===== config.mk =====
export PLATFORM = asap7
export DESIGN_NAME = dmem_arbiter
export DESIGN_NICKNAME = d
export VERILOG_FILES = /design/src/rtl/dmem_pkg.sv /design/src/rtl/dmem_arbiter.sv
export SDC_FILE = /design/constraint.sdc
export NUM_CORES = 1
export LEC_CHECK = 0
export BUFFER_PORTS_ARGS = -buffer_cell BUFx2_ASAP7_75t_R
export CORE_MARGIN = 1
export CORE_UTILIZATION = 30
export CORNER = TC
export CTS_BUF_LIST = BUFx16f_ASAP7_75t_R
export DETAILED_ROUTE_END_ITERATION = 16
export PLACE_DENSITY = 0.78
export REMOVE_ABC_BUFFERS = 1
export SYNTH_ARGS = -nofsm -noshare
export SYNTH_HDL_FRONTEND = slang
export SYNTH_SLANG_ARGS = --single-unit

===== constraint.sdc =====
# times in ps, capacitances in fF
create_clock -name clk -period 220 [get_ports clk]
set_clock_uncertainty 15 [all_clocks]
set_input_delay 33 -clock clk [delete_from_list [all_inputs] [get_ports clk]]
set_output_delay 33 -clock clk [all_outputs]
set_load 1 [all_outputs]

===== src/rtl/dmem_pkg.sv =====
// Shared types and default widths for the data-memory arbiter between the cpu
// data port and the secondary DMA/debug requester.
package dmem_pkg;

  localparam int unsigned AW_DEF           = 16;
  localparam int unsigned DW_DEF           = 16;
  localparam int unsigned STARVE_LIMIT_DEF = 64;

  // Who issued the RAM read whose data appears on mem_rdata this cycle.
  typedef enum logic [1:0] {
    OWN_NONE = 2'd0,
    OWN_CPU  = 2'd1,
    OWN_DMA  = 2'd2
  } owner_t;

endpackage


===== src/rtl/dmem_arbiter.sv =====
// Single-port data RAM arbiter: the cpu always wins and is never stalled; the DMA
// port gets idle slots via req/gnt and is flagged when it waits too long.
module dmem_arbiter
  import dmem_pkg::*;
#(
  parameter int unsigned AW           = AW_DEF,
  parameter int unsigned DW           = DW_DEF,
  parameter int unsigned STARVE_LIMIT = STARVE_LIMIT_DEF
) (
  input  logic          clk,
  input  logic          rst,
  input  logic          cpu_re,
  input  logic [AW-1:0] cpu_raddr,
  output logic [DW-1:0] cpu_rdata,
  input  logic          cpu_we,
  input  logic [AW-1:0] cpu_waddr,
  input  logic [DW-1:0] cpu_wdata,
  input  logic          dma_req,
  input  logic          dma_we,
  input  logic [AW-1:0] dma_addr,
  input  logic [DW-1:0] dma_wdata,
  output logic          dma_gnt,
  output logic          dma_rvalid,
  output logic [DW-1:0] dma_rdata,
  output logic          dma_starved,
  output logic          cpu_conflict,
  output logic          mem_en,
  output logic          mem_we,
  output logic [AW-1:0] mem_addr,
  output logic [DW-1:0] mem_wdata,
  input  logic [DW-1:0] mem_rdata
);

  localparam int unsigned   CW    = $clog2(STARVE_LIMIT + 1);
  localparam logic [CW-1:0] LIMIT = CW'(STARVE_LIMIT);

  owner_t        rd_owner_q, rd_owner_d;
  logic [CW-1:0] wait_cnt_q, wait_cnt_d;
  logic          dma_starved_q, dma_starved_d;
  logic          cpu_conflict_q, cpu_conflict_d;

  // Slot selection. Gated by rst so nothing reaches the RAM while held in reset.
  always_comb begin
    // NOTE: every output of this block gets a default first, so no path leaves
    // a signal unassigned and no latch is inferred.
    mem_en     = 1'b0;
    mem_we     = 1'b0;
    mem_addr   = '0;
    mem_wdata  = '0;
    dma_gnt    = 1'b0;
    rd_owner_d = OWN_NONE;
    if (rst) begin
      if (cpu_we) begin
        mem_en    = 1'b1;
        mem_we    = 1'b1;
        mem_addr  = cpu_waddr;
        mem_wdata = cpu_wdata;
      end else if (cpu_re) begin
        mem_en     = 1'b1;
        mem_addr   = cpu_raddr;
        rd_owner_d = OWN_CPU;
      end else if (dma_req) begin
        mem_en    = 1'b1;
        mem_we    = dma_we;
        mem_addr  = dma_addr;
        mem_wdata = dma_wdata;
        dma_gnt   = 1'b1;
        if (!dma_we) rd_owner_d = OWN_DMA;
      end
    end
  end

  always_comb begin
    cpu_conflict_d = cpu_conflict_q | (cpu_re & cpu_we);
    wait_cnt_d     = '0;
    if (dma_req && !dma_gnt)
      wait_cnt_d = (wait_cnt_q == LIMIT) ? wait_cnt_q : wait_cnt_q + CW'(1);
    dma_starved_d = (wait_cnt_d == LIMIT);
  end

  // NOTE: sequential state uses non-blocking assignments so every flop samples
  // the pre-edge values, independent of statement order.
  always_ff @(posedge clk or negedge rst) begin
    if (!rst) begin
      rd_owner_q     <= OWN_NONE;
      cpu_conflict_q <= 1'b0;
    end else begin
      rd_owner_q     <= rd_owner_d;
      cpu_conflict_q <= cpu_conflict_d;
    end
  end

  // Starvation monitor: counts consecutive refused DMA cycles, saturating.
  always_ff @(posedge clk or negedge rst) begin
    if (!rst) begin
      wait_cnt_q    <= '0;
      dma_starved_q <= 1'b0;
    end else begin
      wait_cnt_q    <= wait_cnt_d;
      dma_starved_q <= dma_starved_d;
    end
  end

  assign cpu_rdata    = mem_rdata;
  assign dma_rvalid   = (rd_owner_q == OWN_DMA);
  assign dma_rdata    = dma_rvalid ? mem_rdata : '0;
  assign dma_starved  = dma_starved_q;
  assign cpu_conflict = cpu_conflict_q;

endmodule

# Word-level counts from Yosys, hierarchy flattened
# Cells that the tools add are included.
# op_classes
addsub,1
eq_ne,3
n_mux,27
n_bitwise,2
n_reduce_logical,2
# op_table
operator,n
16-bit 2-to-1 mux,9
"7-bit equality test, second input constant",2
7-bit 2-to-1 mux,2
1-bit 2-to-1 mux,11
2-bit 2-to-1 mux,5
"7-bit by 1-bit adder with 7-bit output, second input constant",1
"2-bit equality test, second input constant",1
1-bit bitwise AND,1
1-bit logical AND,1
1-bit logical NOT,1
1-bit OR,1
# word_totals
reg_bits,11
in_bits,102
output_inout_bits,70
wordCells,39

# Longest topological paths before layout
# Gate-level depths: netlist of the first run.
# depth
word_depth,8
ltp_mapped,4
mapped_depth_nobuf,3

# Worst setup path before layout of the first run
# No wires, ideal clock.
# synth_timing
path_type,register to register
start,register wait_cnt_q[0]
end,register wait_cnt_q[5]
setup_time_ps,18.7
arrival_ps,198.6
t_required_ps,186.3
setup_slack_ps,-12.3
stages_incl_launch_ff,4
n_path_buf,0
synth_period_minus_slack_ps,232.3
cell_sequence,DFFASRHQNx1 > OR5x1 > XOR2x2 > AND2x2
# synth_between
elab_chain_len,3
word_cells_on_any_way,4
classes_between,1 x add/sub; 1 x eq/ne; 2 x mux
# synth_rtl
element,line,rtl
from (decl),dmem_arbiter.sv:38,"logic [CW-1:0] wait_cnt_q, wait_cnt_d;"
from (signal assigned),dmem_arbiter.sv:99,wait_cnt_q <= wait_cnt_d;
7-bit by 1-bit adder with 7-bit output or 7-bit equality test (tied branches),dmem_arbiter.sv:77,wait_cnt_d = (wait_cnt_q == LIMIT) ? wait_cnt_q : wait_cnt_q + CW'(1);
7-bit 2-to-1 mux (*),dmem_arbiter.sv:77,
7-bit 2-to-1 mux (*),dmem_arbiter.sv:76,if (dma_req && !dma_gnt)
via wait_cnt_d[5],dmem_arbiter.sv:38,
# Mark *: on every way through the listed nets, which the timed path passes. The rest lies on a longest branch.

# Worst setup path in the final report of the first run
# layout_timing
start,input cpu_re
end,output mem_addr[1]
# layout_between
elab_chain_len,3
# layout_rtl
element,line,rtl
from (decl),dmem_arbiter.sv:12,"input logic cpu_re,"
16-bit 2-to-1 mux,dmem_arbiter.sv:58,end else if (cpu_re) begin
16-bit 2-to-1 mux,dmem_arbiter.sv:53,if (cpu_we) begin
16-bit 2-to-1 mux,dmem_arbiter.sv:52,if (rst) begin
to (decl),dmem_arbiter.sv:29,"output logic [AW-1:0] mem_addr,"
# Every way passes these cells.

==> metrics.txt, run 1 <==
cell taking the most area after synthesis=DFFASRHQNx1; crit path capture type=output port; final WL=about 730 µm; via count=2335; CP arrival=174 ps; DP Cell Count=353; top_reg_cell synth=DFFASRHQNx1; maximum clock insertion buffer count=2; DP Wirelength=604 µm; IO buf count=171; Mean Syn Cell Area=0.126 µm²; failing checks=hold timing, setup timing; drt wl/cell=2.01 µm; CTS clock-pin slew for the worst setup and hold paths=8 ps; count leader, synth=BUFx2; pwr dens=just under 8000 nW/µm²; GRT Resource Usage Total=0.0959; DR vias/cell=6.43; Seq/Total Area, Yosys=0.259; WHS=-0.787 ps; # setup viols final=19; Relative slew margins=0.872; slowest CP cell=AND4x2; core area=51.2 µm²; Static Leak=about 35 nW; Yosys top cell area share=0.259; Nets=414; top cells by area, synth=DFFASRHQNx1 26%, AO222x2 17%, AND3x1 12%, AO32x1 12%, BUFx2 11%; area of the multi-input gates=9.56 µm²; Finished Cell Area=33.5 µm²; Crit path required time=172 ps; Worst-Margin Slew=40.8 ps; largest stage delay on the critical path=47 ps; worst-path fanout max=8; post-layout min period=222 ps; Row Count=26; Max Freq=4.50 GHz; critical path startpoint category=primary input; TritonCTS clock tree=done; crit-path cells=BUFx12f -> INVx4 -> AND4x2 -> BUFx6f -> AO222x2 -> BUFx3; Layout Utilization=0.654; outcome=finished with violations; IO Pins=172; die area=between 80 and 90 µm²; Total Power=266 µW; GRT overflow=0; non-filler cells, final=around 360; Slew Viols, Final=0; fill count=278; ant diodes=0; First DRT Iteration DRCs=between 40 and 50; 1st-pass router iterations=4; ANT nets after route=0; post-synthesis register bit count=11; Hold WC Path Type=primary input to asynchronous set/reset pin; post-route setup slack=-2.05 ps; Ys Warns=1; H-tree Lvls=1; critical path startpoint=cpu_re; CTS Buf Count=3; Root Buffer=BUFx16f; die width=slightly above 9 µm; later-pin clock latency in the skew report=about 35 ps; Final Hold Viols=8; Initial Util=0.315; register area=4.17 µm²; Post-DP Area=30.2 µm²; Netlist cell types=23; R2R Path Start=wait_cnt_q[0]; area grow syn2layout=108%; gp weighted congestion=a little over 0.6; Gate Count Post-Synth=between 100 and 150; share of layout cells above drive strength 1=0.756; Post-synth top cells=25 x BUFx2, 22 x AND3x1, 16 x AO222x2, 16 x AO32x1, 11 x DFFASRHQNx1; first-pass GRT wire length=1.08 mm; die span in y=9.32 µm; Syn Std Cell Area=16.1 µm²; Peak VDD IR=3.47 mV; Crit Path Category=primary input to output port; period utilisation layout=1.01; DRC=0; largest net degree at the start of global routing=20; max_cap viols=0; vias in the first global route=~2300; CTS sink count=11; RSZ-0062 raised after global routing=yes; Post-synth ARST share=1.00
logic make-up (layout without fill, tap and decap cells):
logic type | Yosys count | count (layout) | synth area share
buffers and inverters | 36 | 209 | 0.155
AND/OR/NAND/NOR | 38 | 38 | 0.223
XOR/XNOR | 2 | 2 | 0.0199
other | 1 | 11 | 0.00272
AO/OA/AOI/OAI | 40 | 40 | 0.341
flip-flops | 11 | 11 | 0.259
metrics by stage:
| step | setup slack, ps | setup TNS (ps) |
|---|---|---|
| after floorplan | -16.7 | -23.1 |
| after global placement | -6.92 | -149 |
| after detailed placement | -9.96 | -166 |
| after CTS | -5.93 | -65.1 |
| after global routing | -5.59 | -164 |
| final | -2.05 | -17.6 |
cells in the final DEF, fill, tap and decap left out, drive strengths merged:
cell type	Yosys	final
AND4	3	3
AO21	1	1
OR3	1	1
AO222	16	16
NAND2	2	2
AND2	5	5
NAND3	1	1
BUF	28	200
OR5	1	1
TIEHI	1	11
INV	8	9
OR2	1	1
DFFASRHQN	11	11
XOR2	2	2
AND3	22	22
OR4	1	1
OAI21	1	1
AO32	16	16
OA21	6	6
NOR3	1	1
routing by layer:
| metal | routed length, µm | track usage |
|---|---|---|
| M7 | 0 | 0 |
| M6 | 0 | 0 |
| M5 | 82 | 0.0617 |
| M4 | 116 | 0.0628 |
| M3 | 290 | 0.163 |
| M2 | 241 | 0.191 |
path summary, 6_finish.rpt:
| kind | end | slack [ps] | cells past startpoint |
|---|---|---|---|
| max | mem_addr[1] | -2 | 6 |
| min | dma_starved | -0.8 | 2 |
| max reg2reg | wait_cnt_q[5] | 3 | 3 |
| min reg2reg | cpu_conflict | 54 | 2 |
| max in group asynchronous | wait_cnt_q[1] | 163 | 3 |
| min in group clk | rd_owner_q[1] | 11 | 3 |
registers in the layout, summed over array words and instances, names as in the netlist:
| register | count |
|---|---|
| cpu_conflict | 1 |
| dma_starved | 1 |
| rd_owner_q | 2 |
| wait_cnt_q | 7 |
report_power, final:
group          internal [mW]  switching [mW]  total [mW]
combinational         0.0663          0.0382       0.105
clock                 0.0948          0.0275       0.122
sequential            0.0384        0.000849      0.0393
total                  0.200          0.0666       0.266
worst max-delay path: cells and delay by family:
kind / cells / cell delay, ps
AOI/OAI and AO/OA: 1 / 28
and+or+nand+nor: 1 / 47
buffers and inverters: 4 / 64
what timing repair did:
item | in CTS | in global routing
gates resized for setup | 35 | 44
hold buffers | 1 | 1
setup buffers | 1 | 0
pin swaps | 3 | 5
setup endpoints to repair | 50 | 50
cloned | 2 | 1
hold endpoints to repair | 2 | 1
final cells by class:
type / count / area share
Clock buffer: 3 / 0.0288
Tie cell: 11 / 0.0144
Tap cell: 52 / 0.0453
Clock inverter: 1 / 0.00131
Timing Repair Buffer: 197 / 0.487
Inverter: 8 / 0.0131
Sequential cell: 11 / 0.125
Multi-Input combinational cell: 80 / 0.286
No activity file was read; power rests on OpenSTA's default activity.
==> inputs of run 2 (changes only) <==
==> constraint.sdc (replaced) <==
# times in ps, capacitances in fF
create_clock -name clk -period 220 [get_ports clk]
set_clock_uncertainty 15 [all_clocks]
set_input_delay 11 -clock clk [delete_from_list [all_inputs] [get_ports clk]]
set_output_delay 11 -clock clk [all_outputs]
set_load 1 [all_outputs]
==> metrics.txt, run 2 (synthesis results as in run 1) <==
outcome=finished clean; final WL=687 µm (-5.9%); most common cell after layout, fill and taps aside=BUFx2; fill count=305 (+9.7%); worst reg-to-reg path cell count=3 (unchanged); DRC=0 (unchanged); IO Pins=172 (unchanged); Slew Viols, Final=0 (unchanged); slowest CP cell=DFFASRHQNx1; WL M2=213 µm (-12%); pwr dens=8210 nW/µm² (+3.2%); Reg2Reg Setup Slack=4 ps (about the same); GRT overflow=0 (unchanged); GRT Resource Usage Total=0.0905 (-0.00546); share of layout cells above drive strength 1=0.738 (-0.0181); period utilisation layout=0.980 (-0.0296); ANT nets after route=0 (unchanged); Crit path required time=222 ps (+50 ps); core area=51.2 µm² (unchanged); largest reg by FF count=wait_cnt_q; IO buf count=171 (unchanged); critical path startpoint category=flop; Nets=404 (-2.4%); largest net degree at the start of global routing=19 (-5.0%); 1st-pass router iterations=4 (unchanged); CP Buf/Inv Count=0 (-4); DP Wirelength=592 µm (-1.9%); Setup TNS=0 ps (+17.6 ps); via count=2240 (-4.1%); crit-path cells=OR5x1 -> XOR2x2 -> AND2x2; first-pass GRT wire length=1.01 mm (-6.6%); RSZ-0062 raised after global routing=no; die area=86.9 µm² (unchanged); die width=9.32 µm (unchanged); Total Power=252 µW (-5.2%); First DRT Iteration DRCs=57 (+16%); vias in the first global route=2075 (-8.2%); DP Cell Count=346 (-2.0%); Relative slew margins=0.815 (-0.0574); H-tree Lvls=1 (unchanged); Final Hold Viols=0 (-8); CTS Buf Count=3 (unchanged); maximum clock insertion buffer count=2 (unchanged); Crit Path Category=flop to flop; Hold WC Path Type=primary input to flop; R2R Path Start=wait_cnt_q[4]; worst-path fanout max=4 (-4); Worst Hold End=rd_owner_q[1]; gp weighted congestion=0.596 (-2.8%); Static Leak=28.2 nW (-18%); hold_sp=dma_we; hold path depth=4; Max Freq=4.64 GHz (+3.0%); non-filler cells, final=353 (-2.8%); Worst-Margin Slew=59.2 ps (+18.4 ps); largest stage delay on the critical path=65 ps (+18 ps); M3 Wirelength=276 µm (-4.8%); Initial Util=0.315 (unchanged); area grow syn2layout=90.9%; crit path capture type=flop; drt wl/cell=1.95 µm (-3.2%); DR vias/cell=6.35 (-1.4%); Finished Cell Area=30.7 µm² (-8.1%); ant diodes=0 (unchanged); Reg2Reg Capture Point=wait_cnt_q[5]; CTS sink count=11 (unchanged); Layout Utilization=0.601 (-0.0533); die span in y=9.32 µm (unchanged); critical path startpoint=wait_cnt_q[4]; Largest register FFs=7 (unchanged); most frequent cells in the layout=174 x BUFx2, 22 x AND3x1, 16 x AO222x2, 16 x AO32x1, 13 x BUFx3; M4 routed WL=127 µm (+9.5%); WHS=4.42 ps (+5.21 ps); TritonCTS clock tree=done; Root Buffer=BUFx16f; Peak VDD IR=3.68 mV (+6.1%); top flop regs=wait_cnt_q x7, rd_owner_q x2; critical path's top delay family=simple AND/OR/NAND/NOR gates; Resized Gates After CTS=0 (-100%); post-route setup slack=4.46 ps (+6.51 ps); max_cap viols=0 (unchanged); CTS clock-pin slew for the worst setup and hold paths=8 ps (about the same); Post-DP Area=29.5 µm² (-2.4%); # setup viols final=0 (-19); post-layout min period=216 ps (-6.51 ps); DP Worst Slack=4.50 ps (+14.5 ps); Row Count=26 (unchanged); CP arrival=218 ps (+44 ps); later-pin clock latency in the skew report=35 ps (about the same)
run 2: changes by cell type in the layout (fill, tap and decap cells not counted), moves of 2 or more:
cell,previous run,this run
BUFx6f,9,0
INVx4,2,0
INVx1,7,9
BUFx3,61,13
BUFx2,125,174
BUFx12f,2,0
run 2: layout make-up:
class / count / area, µm² / share of cell area
repair buffers: 187 / 13.8 / 0.450
multi-input cells: 80 / 9.39 / 0.306
flip-flops and latches: 11 / 4.17 / 0.136
well taps: 52 / 1.52 / 0.0493
clock buffers: 3 / 0.962 / 0.0313
tie cells: 11 / 0.481 / 0.0157
inverters: 8 / 0.350 / 0.0114
clock inverters: 1 / 0.0437 / 0.00142
run 2: timing repair:
| action | 4_1_cts | 5_1_grt |
|---|---|---|
| hold buffers | 3 | 0 |
| endpoints found under the setup margin | 0 | 1 |
| setup buffers | 0 | 0 |
| endpoints found under the hold margin | 13 | 0 |
run 2: tightest hold or removal path: stages:
cell and delay, ps:
BUFx2 13, BUFx2 17, INVx1 6, AND2x2 18
run 2: report_power, final:
group          switching (mW)  total, mW  leakage [nW]  internal, mW
registers            0.000741     0.0392          1.66        0.0385
clock network          0.0270      0.122          1.56        0.0948
logic                  0.0359     0.0915          25.0        0.0555
run 2: how the worst max path moves through the flow:
stage,endpoint,slack [ps],cells past startpoint
floorplan,wait_cnt_q[5],-17,3
global placement,wait_cnt_q[5],7,3
detailed placement,wait_cnt_q[5],4,3
CTS,wait_cnt_q[5],3,3
global route,wait_cnt_q[5],1,3
finish,wait_cnt_q[5],4,3
run 2: routing by layer:
layer | global-route usage | up-vias | share of wire
M7 | 0 | - | 0
M6 | 0 | 0 | 0
M5 | 0.0563 | 0 | 0.10
M4 | 0.0699 | 86 | 0.18
M3 | 0.146 | 227 | 0.40
M2 | 0.181 | 1090 | 0.31
M1 | - | 837 | -
==> inputs of run 3 (changes only) <==
--- a/config.mk
+++ b/config.mk
@@ -6,7 +6,7 @@
 export NUM_CORES = 1
 export LEC_CHECK = 0
 export BUFFER_PORTS_ARGS = -buffer_cell BUFx2_ASAP7_75t_R
-export CORE_MARGIN = 1
+export CORE_MARGIN = 2
 export CORE_UTILIZATION = 30
 export CORNER = TC
 export CTS_BUF_LIST = BUFx16f_ASAP7_75t_R
==> constraint.sdc (replaced) <==
# times in ps, capacitances in fF
create_clock -name clk -period 220 [get_ports clk]
set_clock_uncertainty 15 [all_clocks]
set_input_delay 22 -clock clk [delete_from_list [all_inputs] [get_ports clk]]
set_output_delay 22 -clock clk [all_outputs]
set_load 1 [all_outputs]
==> metrics.txt, run 3 (synthesis results as in run 1) <==
pwr dens=8160 nW/µm² (-0.63%); WHS=9.03 ps (+4.60 ps); WL M2=260 µm (+22%); Max Freq=4.63 GHz (about the same); later-pin clock latency in the skew report=35 ps (about the same); Static Leak=29.3 nW (+4.0%); critical path startpoint category=flop; Relative slew margins=0.819 (+0.00440); core area=50.8 µm² (-0.74%); Post-DP Area=29.7 µm² (+0.69%); gp weighted congestion=0.575 (-3.6%); top flop regs=wait_cnt_q x7, rd_owner_q x2; CTS Buf Count=3 (unchanged); crit path capture type=flop; ANT nets after route=0 (unchanged); period utilisation layout=0.981 (about the same); Initial Util=0.317 (+0.00235); maximum clock insertion buffer count=2 (unchanged); most common cell after layout, fill and taps aside=BUFx2; final WL=870 µm (+27%); IO Pins=172 (unchanged); Nets=408 (+0.99%); # setup viols final=0 (unchanged); GRT overflow=0 (unchanged); 1st-pass router iterations=3 (-1); largest stage delay on the critical path=63 ps (-2 ps); largest net degree at the start of global routing=22 (+3); Finished Cell Area=31.3 µm² (+1.7%); first-pass GRT wire length=1.23 mm (+22%); DRC=0 (unchanged); First DRT Iteration DRCs=77 (+35%); worst-path fanout max=4 (unchanged); Worst-Margin Slew=57.8 ps (-1.41 ps); GRT Resource Usage Total=0.0780 (-0.0124); CTS sink count=11 (unchanged); Largest register FFs=7 (unchanged); Hold WC Path Type=primary input to asynchronous set/reset pin; M3 Wirelength=346 µm (+25%); Root Buffer=BUFx16f; worst reg-to-reg path cell count=3 (unchanged); max_cap viols=0 (unchanged); H-tree Lvls=1 (unchanged); drt wl/cell=2.44 µm (+25%); crit-path cells=OR5x1 -> XOR2x2 -> AND2x2; IO buf count=171 (unchanged); largest reg by FF count=wait_cnt_q; CP arrival=218 ps (about the same); Crit Path Category=flop to flop; post-layout min period=216 ps (+0.212 ps); die span in y=11.3 µm (+21%); ant diodes=0 (unchanged); area grow syn2layout=94.2%; M4 routed WL=169 µm (+33%); Peak VDD IR=3.44 mV (-6.6%); most frequent cells in the layout=174 x BUFx2, 22 x AND3x1, 16 x AO222x2, 16 x AO32x1, 14 x BUFx3; Row Count=26 (unchanged); outcome=finished clean; RSZ-0062 raised after global routing=no; Crit path required time=222 ps (about the same); fill count=272 (-11%); die area=128 µm² (+48%); Slew Viols, Final=0 (unchanged); vias in the first global route=2213 (+6.7%); TritonCTS clock tree=done; die width=11.3 µm (+21%); Final Hold Viols=0 (unchanged); Reg2Reg Setup Slack=4 ps (about the same); DR vias/cell=6.41 (+1.0%); DP Wirelength=763 µm (+29%); via count=2288 (+2.1%); CTS clock-pin slew for the worst setup and hold paths=8 ps (about the same); slowest CP cell=OR5x1; share of layout cells above drive strength 1=0.741 (+0.00344)
## run 3: repair_timing
action,4_1_cts,5_1_grt
setup buffers,3,0
setup endpoints to repair,1,17
gates resized for setup,0,2
pin swaps,1,1
cloned,0,0
hold endpoints to repair,13,0
hold buffers,3,0
## run 3: worst max-delay path, delay by kind of cell (launching register included)
kind | cells | cell delay, ps
XOR/XNOR | 1 | 41
AND/OR/NAND/NOR | 2 | 82
flip-flops | 1 | 61
## run 3: metal layers
metal | track usage | vias up
M1 | - | 845
M2 | 0.132 | 1113
M3 | 0.134 | 238
M4 | 0.0724 | 88
M5 | 0.0528 | 2
M6 | 0 | 2
M7 | 0 | -
## run 3: path summary, 6_finish.rpt
kind                               start            end
max                        wait_cnt_q[4]  wait_cnt_q[5]
min                                  rst  wait_cnt_q[3]
max reg2reg                wait_cnt_q[4]  wait_cnt_q[5]
min reg2reg                 cpu_conflict   cpu_conflict
max in group asynchronous            rst  wait_cnt_q[6]
min in group clk                  dma_we  rd_owner_q[1]
## run 3: metrics by stage
step	TNS, ps	util	setup WS, ps	power, mW	instances
floorplan	-23.1	-	-16.7	0.0681	110
global placement	-6.43	0.585	-6.43	0.132	347
detailed placement	-9.05	0.585	-9.05	0.132	347
CTS	0	0.614	2.22	0.256	357
global route	0	0.615	0.283	0.263	357
finish	0	0.615	4.24	0.255	357
## run 3: cell type report
type / count / area [µm²] / share of cell area
Timing Repair Buffer: 191 / 14.3 / 0.459
Multi-Input combinational cell: 80 / 9.39 / 0.300
Sequential cell: 11 / 4.17 / 0.133
Tap cell: 52 / 1.52 / 0.0485
Clock buffer: 3 / 0.962 / 0.0308
Tie cell: 11 / 0.481 / 0.0154
Inverter: 8 / 0.350 / 0.0112
Clock inverter: 1 / 0.0437 / 0.00140
## run 3: report_power, final
part	total, mW	internal, mW	switching [mW]	leakage, nW
Clock	0.122	0.0948	0.0270	1.56
Sequential	0.0392	0.0385	0.000755	1.66
Combinational	0.0941	0.0570	0.0371	26.1
